### config.mk
export PLATFORM = asap7
export DESIGN_NAME = filter_pad_ctrl
export DESIGN_NICKNAME = d
export VERILOG_FILES = /design/src/rtl/filter_pad_pkg.sv /design/src/rtl/filter_pad_ctrl.sv
export SDC_FILE = /design/constraint.sdc
export NUM_CORES = 1
export LEC_CHECK = 0
export ABC_CLOCK_PERIOD_IN_PS = 275
export BUFFER_PORTS_ARGS = -buffer_cell BUFx2_ASAP7_75t_R
export CAP_MARGIN = 5
export CORE_AREA = 1.5 1.5 10.8 14.7
export CORNER = TC
export DETAILED_ROUTE_END_ITERATION = 16
export DIE_AREA = 0 0 12.3 16.2
export MAX_ROUTING_LAYER = M5
export PLACE_DENSITY = 0.56
export REMOVE_ABC_BUFFERS = 1
export SETUP_SLACK_MARGIN = 15.0
export SYNTH_ARGS = -nofsm -noshare
export SYNTH_HDL_FRONTEND = slang
export SYNTH_SLANG_ARGS = --single-unit
### constraint.sdc
# times in ps, capacitances in fF
create_clock -name clk -period 275 [get_ports clk]
set_input_delay 55 -clock clk [delete_from_list [all_inputs] [get_ports clk]]
set_output_delay 55 -clock clk [all_outputs]
set_load 0.5 [all_outputs]
### src/rtl/filter_pad_pkg.sv
// Shared types and constants for the zero-padding frame sequencer.
package filter_pad_pkg;

  typedef enum logic [2:0] {
    S_IDLE,
    S_TOP,
    S_LEFT,
    S_DATA,
    S_RIGHT,
    S_BOTTOM,
    S_DRAIN
  } pad_state_t;

  typedef struct packed {
    int unsigned b;
    int unsigned pw;
    int unsigned total;
    int unsigned drain;
  } pad_dims_t;

  localparam logic [23:0] PAD_PIXEL = 24'h0;

  function automatic pad_dims_t pad_dims(input int unsigned w, input int unsigned h,
                                         input int unsigned k);
    pad_dims_t d;
    d.b     = (k - 1) / 2;
    d.pw    = w + 2 * d.b;
    d.total = (h + 2 * d.b) * d.pw;
    d.drain = d.b * d.pw + d.b;
    return d;
  endfunction

endpackage

### src/rtl/filter_pad_ctrl.sv
// Wraps the demosaic pixel stream in a B-pixel zero border for the kernel filter,
// then flushes the filter pipeline. Optional flush phase: FILTER_PAD_DRAIN_EN.
module filter_pad_ctrl
  import filter_pad_pkg::*;
#(
  parameter int unsigned width      = 320,
  parameter int unsigned height     = 240,
  parameter int unsigned kernelSize = 3
) (
  input  logic        clk,
  input  logic        reset,
  input  logic        newFrame,
  input  logic        iValid,
  input  logic [23:0] iData,
  output logic        oReady,
  output logic        oValid,
  output logic [23:0] oData,
  output logic        oPipeEn,
  output logic        oBusy,
  output logic        oOverflow,
  output logic        oDone
);

  localparam pad_dims_t   DIMS    = pad_dims(width, height, kernelSize);
  localparam int unsigned B       = DIMS.b;
  localparam int unsigned PW      = DIMS.pw;
  localparam int unsigned COL_MAX = (B * PW > width) ? B * PW : width;
  localparam int unsigned COL_W   = $clog2(COL_MAX + 1);
  localparam int unsigned ROW_W   = $clog2(height + 1);

  localparam logic [COL_W-1:0] BAND_LAST = COL_W'(B * PW - 1);
  localparam logic [COL_W-1:0] SIDE_LAST = COL_W'(B - 1);
  localparam logic [COL_W-1:0] PIX_LAST  = COL_W'(width - 1);
  localparam logic [ROW_W-1:0] ROW_LAST  = ROW_W'(height - 1);

  pad_state_t        state_q, state_d;
  logic [COL_W-1:0]  col_q, col_d;
  logic [ROW_W-1:0]  row_q, row_d;
  logic              start_q, start_d;
  logic              valid_q, valid_d;
  logic [23:0]       data_q, data_d;
  logic              busy_q, busy_d;
  logic              ovf_q, ovf_d;
  logic              done_q, done_d;

`ifdef FILTER_PAD_DRAIN_EN
  localparam int unsigned      DRN   = DIMS.drain;
  localparam int unsigned      DRN_W = $clog2(DRN + 1);
  localparam logic [DRN_W-1:0] DRN_LAST = DRN_W'(DRN);

  logic [DRN_W-1:0]  drain_q, drain_d;
  logic              pipe_q, pipe_d;
`else
  logic              pend_q, pend_d;
`endif

  // newFrame is registered and only accepted while idle (busy stays high through
  // the done cycle, so a request coincident with oDone is dropped).
  assign start_d = newFrame & ~busy_q;
  assign oReady  = (state_q == S_DATA);
  assign ovf_d   = iValid & (state_q != S_DATA);

  always_comb begin
    state_d = state_q;
    col_d   = col_q;
    row_d   = row_q;
    valid_d = 1'b0;
    data_d  = PAD_PIXEL;
    done_d  = 1'b0;
`ifdef FILTER_PAD_DRAIN_EN
    drain_d = drain_q;
    pipe_d  = 1'b0;
`else
    pend_d  = 1'b0;
    done_d  = pend_q;
`endif

    case (state_q)
      S_IDLE: begin
        if (start_q) begin
          state_d = S_TOP;
          col_d   = '0;
          row_d   = '0;
`ifdef FILTER_PAD_DRAIN_EN
          drain_d = '0;
`endif
        end
      end

      S_TOP: begin
        valid_d = 1'b1;
        if (col_q == BAND_LAST) begin
          col_d   = '0;
          state_d = S_LEFT;
        end else begin
          col_d = col_q + 1'b1;
        end
      end

      S_LEFT: begin
        valid_d = 1'b1;
        if (col_q == SIDE_LAST) begin
          col_d   = '0;
          state_d = S_DATA;
        end else begin
          col_d = col_q + 1'b1;
        end
      end

      S_DATA: begin
        if (iValid) begin
          valid_d = 1'b1;
          data_d  = iData;
          if (col_q == PIX_LAST) begin
            col_d   = '0;
            state_d = S_RIGHT;
          end else begin
            col_d = col_q + 1'b1;
          end
        end
      end

      S_RIGHT: begin
        valid_d = 1'b1;
        if (col_q == SIDE_LAST) begin
          col_d = '0;
          if (row_q == ROW_LAST) begin
            state_d = S_BOTTOM;
          end else begin
            row_d   = row_q + 1'b1;
            state_d = S_LEFT;
          end
        end else begin
          col_d = col_q + 1'b1;
        end
      end

      S_BOTTOM: begin
        valid_d = 1'b1;
        if (col_q == BAND_LAST) begin
          col_d = '0;
`ifdef FILTER_PAD_DRAIN_EN
          drain_d = '0;
          state_d = S_DRAIN;
`else
          pend_d  = 1'b1;
          state_d = S_IDLE;
`endif
        end else begin
          col_d = col_q + 1'b1;
        end
      end

`ifdef FILTER_PAD_DRAIN_EN
      // Step 0 is the idle gap after the last pad pixel; steps 1..DRN enable the filter.
      S_DRAIN: begin
        pipe_d = (drain_q != '0);
        if (drain_q == DRN_LAST) begin
          done_d  = 1'b1;
          state_d = S_IDLE;
        end else begin
          drain_d = drain_q + 1'b1;
        end
      end
`endif

      default: state_d = S_IDLE;
    endcase
  end

`ifdef FILTER_PAD_DRAIN_EN
  assign busy_d = (state_q != S_IDLE);
`else
  assign busy_d = (state_q != S_IDLE) | pend_q;
`endif

  always_ff @(posedge clk or posedge reset) begin
    if (reset) begin
      state_q <= S_IDLE;
      col_q   <= '0;
      row_q   <= '0;
      start_q <= 1'b0;
      valid_q <= 1'b0;
      data_q  <= '0;
      busy_q  <= 1'b0;
      ovf_q   <= 1'b0;
      done_q  <= 1'b0;
    end else begin
      state_q <= state_d;
      col_q   <= col_d;
      row_q   <= row_d;
      start_q <= start_d;
      valid_q <= valid_d;
      data_q  <= data_d;
      busy_q  <= busy_d;
      ovf_q   <= ovf_d;
      done_q  <= done_d;
    end
  end

`ifdef FILTER_PAD_DRAIN_EN
  always_ff @(posedge clk or posedge reset) begin
    if (reset) begin
      drain_q <= '0;
      pipe_q  <= 1'b0;
    end else begin
      drain_q <= drain_d;
      pipe_q  <= pipe_d;
    end
  end

  assign oPipeEn = pipe_q;
`else
  always_ff @(posedge clk or posedge reset) begin
    if (reset) begin
      pend_q <= 1'b0;
    end else begin
      pend_q <= pend_d;
    end
  end

  assign oPipeEn = 1'b0;
`endif

  assign oValid    = valid_q;
  assign oData     = data_q;
  assign oBusy     = busy_q;
  assign oOverflow = ovf_q;
  assign oDone     = done_q;

endmodule

== After elaboration in Yosys (flattened, before gate mapping) ==
Cells that the tools add are included.

* Register bits: 50
* Bits in latches: 0
* Bits in writable memories: 0
* Memory bits (read-only): 0
* Bits of input ports: 28
* Output and inout bits: 30
* Word-level logic and storage cells: 69
* Memories kept: 0

* Add/sub/neg operators: 2
* $mul: 0
* Divide/modulo/power cells: 0
* Order comparisons: 0
* Equal/unequal tests: 17
* Shifts and indexed selects: 0
* Mux-type cells: 25
* Bitwise operators: 4
* Reductions and logical operators: 11

{| class="wikitable"
|+ Operators with widths
! operator !! count
|-
| $mux W24 || 2
|-
| $mux W9 || 5
|-
| $pmux W9 S4 || 1
|-
| $mux W3 || 8
|-
| $mux W8 || 3
|-
| $eq A9 B9 Y1 const B || 2
|-
| $pmux W3 S6 || 1
|-
| $pmux W8 S2 || 1
|-
| $ne A2 B2 Y1 const B || 7
|-
| $add A9 B1 Y9 const B || 1
|-
| $logic_not A9 Y1 || 1
|-
| $add A8 B1 Y8 const B || 1
|-
| $eq A8 B8 Y1 const B || 1
|-
| $reduce_and A7 Y1 || 1
|-
| $eq A3 B2 Y1 const B || 2
|-
| $eq A3 B3 Y1 const B || 2
|-
| $reduce_and A4 Y1 || 1
|-
| $reduce_bool A4 Y1 || 1
|-
| $reduce_or A2 Y1 || 2
|-
| $reduce_or A4 Y1 || 1
|-
| $eq A3 B1 Y1 const B || 1
|-
| $logic_not A3 Y1 || 1
|-
| $mux W1 || 3
|-
| $ne A3 B2 Y1 const B || 1
|-
| other kinds (8) || 9
|}

== Logic depth before layout (Yosys ltp) ==
Gate-level depths: netlist of run 1.

* Depth in word-level cells: 4
* Gate-level depth with buffers: 7
* Mapped depth without buffers: 6

== Worst setup path after synthesis of run 1 ==
OpenSTA, ideal clock, no wires.

* Kind: register to register
* Start point: register col_q[0]
* End point: register state_q[2]
* Setup time: 8.3 ps
* Data arrival time: 295.9 ps
* Required time: 266.7 ps
* Path slack: -29.2 ps
* Stages on the path, launching flop included: 7
* Buffers on the path: 0
* Path through: DFFASRHQNx1 -> OR4x1 -> OR5x1 -> AO32x2 -> OR2x6 -> OR4x1 -> OA21x2

* Longest elaborated chain between the ends: 3
* Elaborated cells between the ends (all ways): 9
* Those cells by class: eq/ne (7); reduce/logical (2)

{| class="wikitable"
|+ Ends and longest elaborated chain
! item !! RTL line !! text
|-
| start, declared || filter_pad_ctrl.sv:37 || <nowiki>logic [COL_W-1:0] col_q, col_d;</nowiki>
|-
| start signal, assigned || filter_pad_ctrl.sv:190 || <nowiki>col_q <= col_d;</nowiki>
|-
| $eq A9 B9 Y1 (tied with other cells) || filter_pad_ctrl.sv:92, filter_pad_ctrl.sv:140 ||
|-
| $ne A2 B2 Y1 (no source line) or $ne A2 B1 Y1 (tied branches) || - ||
|-
| $reduce_and A7 Y1 (no source line) * || - ||
|-
| end signal, assigned || filter_pad_ctrl.sv:189 || <nowiki>state_q <= state_d;</nowiki>
|-
| end, declared || filter_pad_ctrl.sv:36 || <nowiki>pad_state_t state_q, state_d;</nowiki>
|}

Mark *: on every way between the ends. The rest lies on a longest branch, timed or not.
A chain may end at the register's enable or synchronous reset.

== Worst setup path in the final report of run 1 ==
* Start point: register col_q[1]
* End point: register state_q[2]

Same word-level chain as after synthesis.

==> metrics.yaml, run 1 <==
clocking:
  cts_num_sinks: 50
  htreeDepth: 2
  cts_tree: "built"
  cts_hold_buf: 0
  clockRootBuffer: "BUFx4"
  clk-insertion-delay-late_ps: 60
  clockBufferDepth: 2
  clk_pin_slew_ps: 30
  cts_buffers: 5
drt:
  drtIter0Drc: 47
  vias_per_cell: 5.36
  antenna_left: 0
  dr.pass1.iters: 3
  wl_per_cell_microns: 1.51
  vias: 2634
  drcViolationCount: 0
  wirelength_microns: 743
setup_path:
  arrival_ps: 343
  critical_path.endpoint: "state_q[2]"
  r2r_start: "col_q[1]"
  crit_start: "col_q[1]"
  worstRegToRegCells: 6
  crit_path_end_kind: "flop"
  worstReg2RegEnd: "state_q[2]"
  crit_type: "reg -> reg"
  r2r_slack_ps: -11
  cp_max_fo: 5
  worstPathRequired_ps: 333
  startpoint_type: "flop"
place:
  place_area_sq_um: 46.6
  dpl.hpwl_microns: 569
  portBuffers: 56
  place_worst_setup_slack_ps: -19.1
  gp_congestion: 0.567
floorplan:
  row_count: 48
  core_sq_um: 120
  io_pins: 58
  initial_core_util_pct: 29.2
  dieWidth_microns: 12.3
  die-area_sq_um: 199
  dieHeight_microns: 16.2
global_routing:
  globalRouteOverflowTotal: 0
  grt_pass1_wl_mm: 1.18
  first_global_vias: 2555
  grt_start_max_net_pins: 28
  grt_use_total_pct: 5.92
cells_and_area:
  n_antenna_cell: 0
  nFillCells: 611
  fin_util_pct: 41.5
  seqCellArea_sq_um: 19.0
  design_area_sq_um: 50.0
  drive_gt1_share_pct: 38.5
  area_delta_synth_final_pct: 42.2
  multi_input_area_sq_um: 13.7
  nNetsFinal: 422
synthesis:
  yosys_warnings: 1
  syn_inst: 241
  synth_seq_area_share_pct: 53.9
  synth.avg_cell_area_sq_um: 0.146
  synthDistinctLibCells: 36
  ys_seq_elements: 50
  netlist_area_sq_um: 35.1
timing:
  drv_slew: 0
  rsz0062_at_grt: "true"
  period_needed_ps: 286
  fin_crit_sh_pct: 104
  hold_violations: 0
  maxSlewHeadroom_pct: 64.4
  clock_skew_ps: 4.36
  worst_hold_slack_ps: 5.62
  finalSetupViolations: 10
  worst_pin_slew_ps: 114
  setup_ws_ps: -10.8
  fin_setup_tns_ps: -44.7
  fmax_mhz: 3500
power:
  p_leak_nw: 38.6
  vdd_drop_max_mv: 5.16
  power_density_mw_per_mm2: 16700
min_path:
  min_path_type: "in -> reg"
flow_run:
  drv_cap: 0
run_status:
  status: "finished with violations"
  failed_checks: "setup timing"
## Yosys cell counts (all sizes together)
cell | n | area (sq um)
AND3 | 34 | 2.97
OA211 | 4 | 0.467
AO22 | 4 | 0.539
OR3 | 8 | 0.700
OR5 | 2 | 0.248
BUF | 11 | 0.962
AO221 | 1 | 0.146
TIELO | 1 | 0.0437
DFFASRHQN | 50 | 19.0
AOI21 | 2 | 0.233
OA21 | 7 | 0.714
XOR2 | 1 | 0.160
NOR2 | 8 | 0.700
INV | 49 | 2.14
OR4 | 6 | 0.612
AO21 | 14 | 1.22
AO32 | 2 | 0.248
OAI21 | 8 | 0.933
NAND2 | 9 | 0.787
AND2 | 4 | 0.408
XNOR2 | 1 | 0.160
AND4 | 5 | 0.525
NAND3 | 2 | 0.321
NOR3 | 1 | 0.160
TIEHI | 1 | 0.0437
OR2 | 5 | 0.583
AOI22 | 1 | 0.146
## cell families after synthesis
kind of cell,share of synthesized area [%]
other cells,0.249
flops,53.9
buf+inv,8.84
compound gates,13.2
simple gates,22.8
xor+xnor,0.913
## registers in the layout (all words and copies together) (netlist names)
signal,count
oOverflow,1
oValid,1
oBusy,1
oDone,1
col_q,9
oData,24
done_d,1
state_q,3
row_q,8
start_q,1
## repair_timing
item	in CTS	in global routing
endpoints found under the setup margin	20	21
pin swaps	22	18
setup buffers	5	9
gates cloned	0	1
resized for setup	16	6
## how the worst min path moves through the flow
stage	depth (start not counted)	start	end	slack, ps
floorplan	1	done_d	oDone	53
global placement	1	done_d	oDone	54
detailed placement	1	done_d	oDone	56
CTS	2	iData[23]	oData[23]	4
global route	2	iData[16]	oData[16]	2
finish	2	iData[2]	oData[2]	6
## area by class of cell
class	count	area share [%]
Timing Repair Buffer	108	18.5
Inverter	49	4.38
Tie cell	51	4.46
Multi-Input combinational cell	129	27.3
Sequential cell	50	37.9
Clock buffer	6	1.43
Clock inverter	2	0.379
Tap cell	96	5.60
## critical path, stage by stage (launching register included)
cell and delay [ps]:
DFFASRHQNx1 70, OR4x1 44, OR5x1 39, AO32x2 44
OR2x6 32, OR4x1 36, OA21x2 18
## stage by stage
| stage | power [mW] | instances |
|---|---|---|
| 4_1_cts | 0.790 | 481 |
| 3_5_place_dp | 0.627 | 468 |
| 5_1_grt | 0.866 | 491 |
| 6_report | 0.833 | 491 |
| 3_3_place_gp | 0.626 | 468 |
| 2_1_floorplan | 0.500 | 279 |
## power by group
group | internal (mW) | switching (mW)
clock network | 0.0525 | 0.0725
logic | 0.268 | 0.224
registers | 0.197 | 0.0196
total | 0.517 | 0.316
## placed cells by master (no fill, tap or decap), drive strengths merged, types with 4 or more instances in the layout
| cell | n |
|---|---|
| BUF | 114 |
| OA21 | 7 |
| OR4 | 6 |
| NAND2 | 9 |
| AND2 | 4 |
| AND3 | 34 |
| OA211 | 4 |
| AO21 | 14 |
| OR2 | 5 |
| AO22 | 4 |
| TIEHI | 50 |
| AND4 | 5 |
| INV | 51 |
| OR3 | 8 |
| NOR2 | 8 |
| OAI21 | 8 |
| DFFASRHQN | 50 |
## layer usage
layer,vias up,global-route usage (%),routed length [microns]
M1,1046,-,-
M2,1459,8.77,268
M3,102,9.91,390
M4,27,1.50,51
M5,0,1.86,33
M6,0,-,0
M7,-,-,0
Note: power is estimated with default switching activity, not from simulation.
==> inputs of run 2 (changes only) <==
--- a/config.mk
+++ b/config.mk
@@ -5,7 +5,7 @@
 export SDC_FILE = /design/constraint.sdc
 export NUM_CORES = 1
 export LEC_CHECK = 0
-export ABC_CLOCK_PERIOD_IN_PS = 275
+export ABC_CLOCK_PERIOD_IN_PS = 260
 export BUFFER_PORTS_ARGS = -buffer_cell BUFx2_ASAP7_75t_R
 export CAP_MARGIN = 5
 export CORE_AREA = 1.5 1.5 10.8 14.7
==> constraint.sdc (replaced) <==
# times in ps, capacitances in fF
create_clock -name clk -period 260 [get_ports clk]
set_input_delay 52 -clock clk [delete_from_list [all_inputs] [get_ports clk]]
set_output_delay 52 -clock clk [all_outputs]
set_load 0.5 [all_outputs]
==> run 2 against run 1 <==
Effect of this change: the flow still finishes with violations (setup timing); first-iteration DRC count is 49% higher; design area is 0.55% higher; sequential power is 6% higher; fmax is 0.26% lower; core utilization is 0.23 points higher; sequential share of layout area is 0.21 points lower; die area stayed put.
==> metrics.yaml, run 2 (synthesis results as in run 1) <==
floorplan:
  dieWidth_microns: 12.3  # unchanged
  die-area_sq_um: 199  # unchanged
  row_count: 48  # unchanged
  initial_core_util_pct: 29.2  # unchanged
  io_pins: 58  # unchanged
  core_sq_um: 120  # unchanged
  dieHeight_microns: 16.2  # unchanged
min_path:
  worstHoldStart: "iData[15]"
  min_path_type: "in -> reg"
  holdPathStages: 2  # unchanged
  whs_endpoint: "oData[15]"
setup_path:
  path_cells: "OR4x1, OR5x1, AO32x2, OR2x6, OR4x1, OA21x2"
  arrival_ps: 342  # about the same
  startpoint_type: "flop"
  r2r_start: "col_q[2]"
  crit_path_max_incr_delay_ps: 66  # -4 ps
  r2r_slack_ps: -27  # -16 ps
  critical-path-slowest-cell: "DFFASRHQNx1"
  crit_path_end_kind: "flop"
  crit_type: "reg -> reg"
  cp_max_fo: 5  # unchanged
  worstPathRequired_ps: 316  # -17 ps
  worstReg2RegEnd: "state_q[2]"
  crit_top_cell: "OR4x1"
  worstRegToRegCells: 6  # unchanged
place:
  gp_congestion: 0.561  # -1.1%
  dpl.cell_count: 476  # +1.7%
  place_area_sq_um: 47.3  # +1.5%
  portBuffers: 56  # unchanged
  dpl.hpwl_microns: 575  # +0.98%
global_routing:
  first_global_vias: 2580  # +0.98%
  globalRouteOverflowTotal: 0  # unchanged
  grt_start_max_net_pins: 46  # +64%
  grt_use_total_pct: 5.90  # -0.028 points
  grt_pass1_wl_mm: 1.18  # unchanged
timing:
  maxSlewHeadroom_pct: 73.5  # +9.1 points
  fin_setup_tns_ps: -266  # -221 ps
  clock_skew_ps: 3.17  # -1.19 ps
  finalSetupViolations: 20  # +10
  fmax_mhz: 3490  # -0.26%
  rsz0062_at_grt: "true"
  hold_violations: 0  # unchanged
  fin_crit_sh_pct: 110  # +6.3 points
  period_needed_ps: 287  # +0.753 ps
  setup_ws_ps: -26.5  # -15.8 ps
  worst_hold_slack_ps: 4.07  # -1.55 ps
  drv_slew: 0  # unchanged
  worst_pin_slew_ps: 84.7  # -29.2 ps
power:
  p_leak_nw: 39.4  # +2.0%
  vdd_drop_max_mv: 5.40  # +4.7%
  total_power_uw: 876  # +5.1%
  power_density_mw_per_mm2: 17400  # +4.6%
cells_and_area:
  nNetsFinal: 426  # +0.95%
  largest_reg_flops: 24  # unchanged
  area_delta_synth_final_pct: 43.0
  n_antenna_cell: 0  # unchanged
  fin_cells: 495  # +0.81%
  mostFrequentLayoutCells: "BUFx2, DFFASRHQNx1, TIEHIx1"
  design_area_sq_um: 50.3  # +0.55%
  layout_commonest_cell: "BUFx2"
  drive_gt1_share_pct: 38.8  # +0.37 points
flow_run:
  drv_cap: 0  # unchanged
drt:
  wl_m2_microns: 281  # +4.9%
  drcViolationCount: 0  # unchanged
  wirelength_microns: 742  # -0.13%
  m4WireLength_microns: 45  # -12%
  wl_per_cell_microns: 1.50  # -0.94%
  drtIter0Drc: 70  # +49%
  top_layer: "M5"
  antenna_left: 0  # unchanged
  vias: 2619  # -0.57%
  vias_per_cell: 5.29  # -1.4%
  dr_wl_m3_microns: 385  # -1.3%
  dr.pass1.iters: 2  # -1
run_status:
  failed_checks: "setup timing"
  status: "finished with violations"
clocking:
  cts_tree: "built"
  cts_buffers: 5  # unchanged
  htreeDepth: 2  # unchanged
  cts_num_sinks: 50  # unchanged
  clk-insertion-delay-late_ps: 58  # -2 ps
  clockRootBuffer: "BUFx4"
  clk_pin_slew_ps: 28  # about the same
  clockBufferDepth: 2  # unchanged
run 2: through the flow:
stage          worst slack (ps)  utilization, %
6_report                  -26.5            41.8
5_1_grt                   -30.4            41.8
4_1_cts                   -25.9            41.2
3_5_place_dp              -31.7            39.3
3_3_place_gp              -31.9            39.3
2_1_floorplan             -56.1               -
run 2: power breakdown:
group	internal, mW	switching [mW]	total [mW]
Combinational	0.276	0.232	0.508
Sequential	0.208	0.0204	0.229
Clock	0.0658	0.0736	0.139
run 2: worst max path at each step:
| stage | start | endpoint | slack (ps) | depth (start not counted) |
|---|---|---|---|---|
| 2_1_floorplan | state_q[1] | col_q[3] | -56 | 6 |
| 3_3_place_gp | col_q[1] | state_q[2] | -32 | 6 |
| 3_5_place_dp | col_q[1] | state_q[2] | -32 | 6 |
| 4_1_cts | col_q[2] | state_q[2] | -26 | 6 |
| 5_1_grt | col_q[3] | state_q[2] | -30 | 6 |
| 6_report | col_q[2] | state_q[2] | -27 | 6 |
run 2: timing repair:
action	CTS	global route
hold endpoints to repair	5	0
setup buffers	6	3
endpoints found under the setup margin	21	21
hold buffers	1	0
pin swaps	18	8
gates cloned	0	1
resized for setup	14	5
run 2: layer usage:
metal,vias to the layer above,global-route usage [%]
M1,1054,-
M5,0,1.86
M2,1438,9.17
M7,-,-
M3,101,9.64
M4,26,1.30
M6,0,-
run 2: final cells by class:
type,instances,area [sq um]
sequential,50,19.0
multi-input combinational,129,13.7
inverter,49,2.17
clock buffer,7,0.889
fill,598,70.1
tap,96,2.80
timing repair buffer,112,9.46
clock inverter,1,0.0875
tie,51,2.23
run 2: worst max-delay path, delay by kind of cell (launching register included):
family / cells / cell delay (ps)
DFF: 1 / 66
AOI/OAI and AO/OA: 2 / 62
and+or+nand+nor: 4 / 156
==> inputs of run 3 (changes only) <==
--- a/config.mk
+++ b/config.mk
@@ -12,6 +12,7 @@
 export CORNER = TC
 export DETAILED_ROUTE_END_ITERATION = 16
 export DIE_AREA = 0 0 12.3 16.2
+export HOLD_SLACK_MARGIN = 10.0
 export MAX_ROUTING_LAYER = M5
 export PLACE_DENSITY = 0.56
 export REMOVE_ABC_BUFFERS = 1
==> run 3 against run 2 <==
Effect of this change: the run still ends with setup timing unresolved; register-to-register slack about the same; sequential share of layout area fell by 1.4 points; core utilization rose by 1.6 points; non-clock buffer count rose by 26; via count increased by 4.5%; flip-flop and latch count did not move; worst hold slack better by 15 ps; power grew 0.79%; clock power about the same; clock skew is 0.63 ps higher; critical path type unchanged; critical endpoint unchanged; largest cell class unchanged; largest power group unchanged.
==> metrics.yaml, run 3 (synthesis results as in run 1) <==
timing:
  fin_crit_sh_pct: 110  # +0.15 points
  finalSetupViolations: 20  # unchanged
  worst_hold_slack_ps: 18.8  # +14.7 ps
  drv_slew: 0  # unchanged
  worst_pin_slew_ps: 85.1  # +0.450 ps
  rsz0062_at_grt: "true"
  maxSlewHeadroom_pct: 73.4  # -0.14 points
  fin_setup_tns_ps: -267  # -1.61 ps
  hold_violations: 0  # unchanged
  period_needed_ps: 287  # +0.380 ps
  clock_skew_ps: 3.80  # +0.629 ps
  setup_ws_ps: -26.9  # -0.380 ps
  fmax_mhz: 3490  # -0.13%
run_status:
  failed_checks: "setup timing"
  status: "finished with violations"
setup_path:
  path_cells: "OR4x1, OR5x1, AO32x2, OR2x6, OR4x1, OA21x2"
  crit_type: "reg -> reg"
  worst-path-buf-inv: 0  # unchanged
  critical_path.top_delay_family: "simple AND/OR/NAND/NOR gates"
  startpoint_type: "flop"
  crit_top_cell: "OR4x1"
  crit_path_max_incr_delay_ps: 66  # about the same
  cp_max_fo: 5  # unchanged
  worstPathRequired_ps: 315  # about the same
  arrival_ps: 342  # about the same
  crit_path_end_kind: "flop"
  critical-path-slowest-cell: "DFFASRHQNx1"
place:
  portBuffers: 56  # unchanged
  dpl.hpwl_microns: 575  # unchanged
  place_area_sq_um: 47.3  # unchanged
  gp_congestion: 0.561  # unchanged
drt:
  wl_per_cell_microns: 1.46  # -2.4%
  drcViolationCount: 0  # unchanged
  dr.pass1.iters: 2  # unchanged
  drtIter0Drc: 53  # -24%
  antenna_left: 0  # unchanged
  vias: 2736  # +4.5%
  vias_per_cell: 5.25  # -0.75%
  wirelength_microns: 762  # +2.7%
cells_and_area:
  mostFrequentLayoutCells: "BUFx2, DFFASRHQNx1, TIEHIx1"
  nFillCells: 590  # -1.3%
  n_antenna_cell: 0  # unchanged
  fin_util_pct: 43.3  # +1.6 points
  area_delta_synth_final_pct: 48.4
  drive_gt1_share_pct: 42.6  # +3.7 points
  largest_reg_flops: 24  # unchanged
  nNetsFinal: 452  # +6.1%
  layout_commonest_cell: "BUFx2"
  design_area_sq_um: 52.2  # +3.8%
floorplan:
  dieHeight_microns: 16.2  # unchanged
  initial_core_util_pct: 29.2  # unchanged
  io_pins: 58  # unchanged
  row_count: 48  # unchanged
  dieWidth_microns: 12.3  # unchanged
  core_sq_um: 120  # unchanged
  die-area_sq_um: 199  # unchanged
power:
  p_comb_share_pct: 58.3  # +0.3 points
  power_density_mw_per_mm2: 16900  # -2.9%
  clkPwrFrac_pct: 15.8  # about the same
  p_sw_uw: 328  # +0.62%
  power.share.switching_pct: 37.1  # -0.066 points
  p_leak_nw: 41.1  # +4.5%
  seq_power_share_pct: 25.9  # -0.2 points
  total_power_uw: 883  # +0.79%
  internal-power_uw: 555  # +0.90%
  vdd_drop_max_mv: 5.44  # +0.68%
clocking:
  cts_buffers: 5  # unchanged
  clk-insertion-delay-late_ps: 59  # about the same
  cts_num_sinks: 50  # unchanged
  clockBufferDepth: 2  # unchanged
  cts_tree: "built"
  htreeDepth: 2  # unchanged
  clk_pin_slew_ps: 28  # about the same
  clockRootBuffer: "BUFx4"
global_routing:
  first_global_vias: 2717  # +5.3%
  grt_start_max_net_pins: 46  # unchanged
  grt_use_total_pct: 6.13  # +0.24 points
  grt_pass1_wl_mm: 1.24  # +5.1%
  globalRouteOverflowTotal: 0  # unchanged
min_path:
  min_path_type: "in -> reg"
flow_run:
  drv_cap: 0  # unchanged
## run 3: final timing paths
check | startpoint | end | slack, ps | depth (start not counted)
max in group asynchronous | reset | col_q[0] | 163 | 5
min in group asynchronous | reset | oData[20] | 25 | 4
max reg2reg | col_q[2] | state_q[2] | -27 | 6
max | col_q[2] | state_q[2] | -27 | 6
min reg2reg | done_d | oDone | 53 | 1
min | iValid | oOverflow | 19 | 3
## run 3: repair_timing
action,CTS,global route
resized for setup,14,5
hold buffers,27,0
setup buffers,6,3
endpoints found under the hold margin,30,0
gates cloned,0,1
endpoints found under the setup margin,21,21
pin swaps,18,8
## run 3: per-stage QoR
step / std cells / setup WS, ps
after global placement: 476 / -31.9
after CTS: 517 / -25.9
after global routing: 521 / -29.1
after floorplan: 279 / -56.1
final: 521 / -26.9
after detailed placement: 476 / -31.7
## run 3: cell type report
cell class	count	area, sq um	area share [%]
repair buffers	138	11.4	21.8
tie cells	51	2.23	4.28
multi-input cells	129	13.7	26.2
inverters	49	2.17	4.17
well taps	96	2.80	5.37
clock inverters	1	0.0875	0.168
clock buffers	7	0.889	1.71
flip-flops and latches	50	19.0	36.3
## run 3: metal layers
| metal | wire length [microns] | track usage [%] | up-vias |
|---|---|---|---|
| M7 | 0 | - | - |
| M6 | 0 | - | 0 |
| M5 | 28 | 1.66 | 0 |
| M4 | 47 | 1.38 | 26 |
| M3 | 402 | 10.3 | 109 |
| M2 | 284 | 9.41 | 1495 |
| M1 | - | - | 1106 |
## run 3: worst reg2reg max path: cells and delay by family, from the launching register on
kind	cells	stage delay, ps
flops	1	66
compound gates	2	62
simple gates	4	156
## run 3: power groups by stage
stage / registers, mW / logic (mW) / clock network (mW)
3_5_place_dp: 0.240 / 0.439 / 0
5_1_grt: 0.231 / 0.537 / 0.149
6_report: 0.229 / 0.515 / 0.139
4_1_cts: 0.230 / 0.490 / 0.143
2_1_floorplan: 0.254 / 0.275 / 0
3_3_place_gp: 0.240 / 0.438 / 0
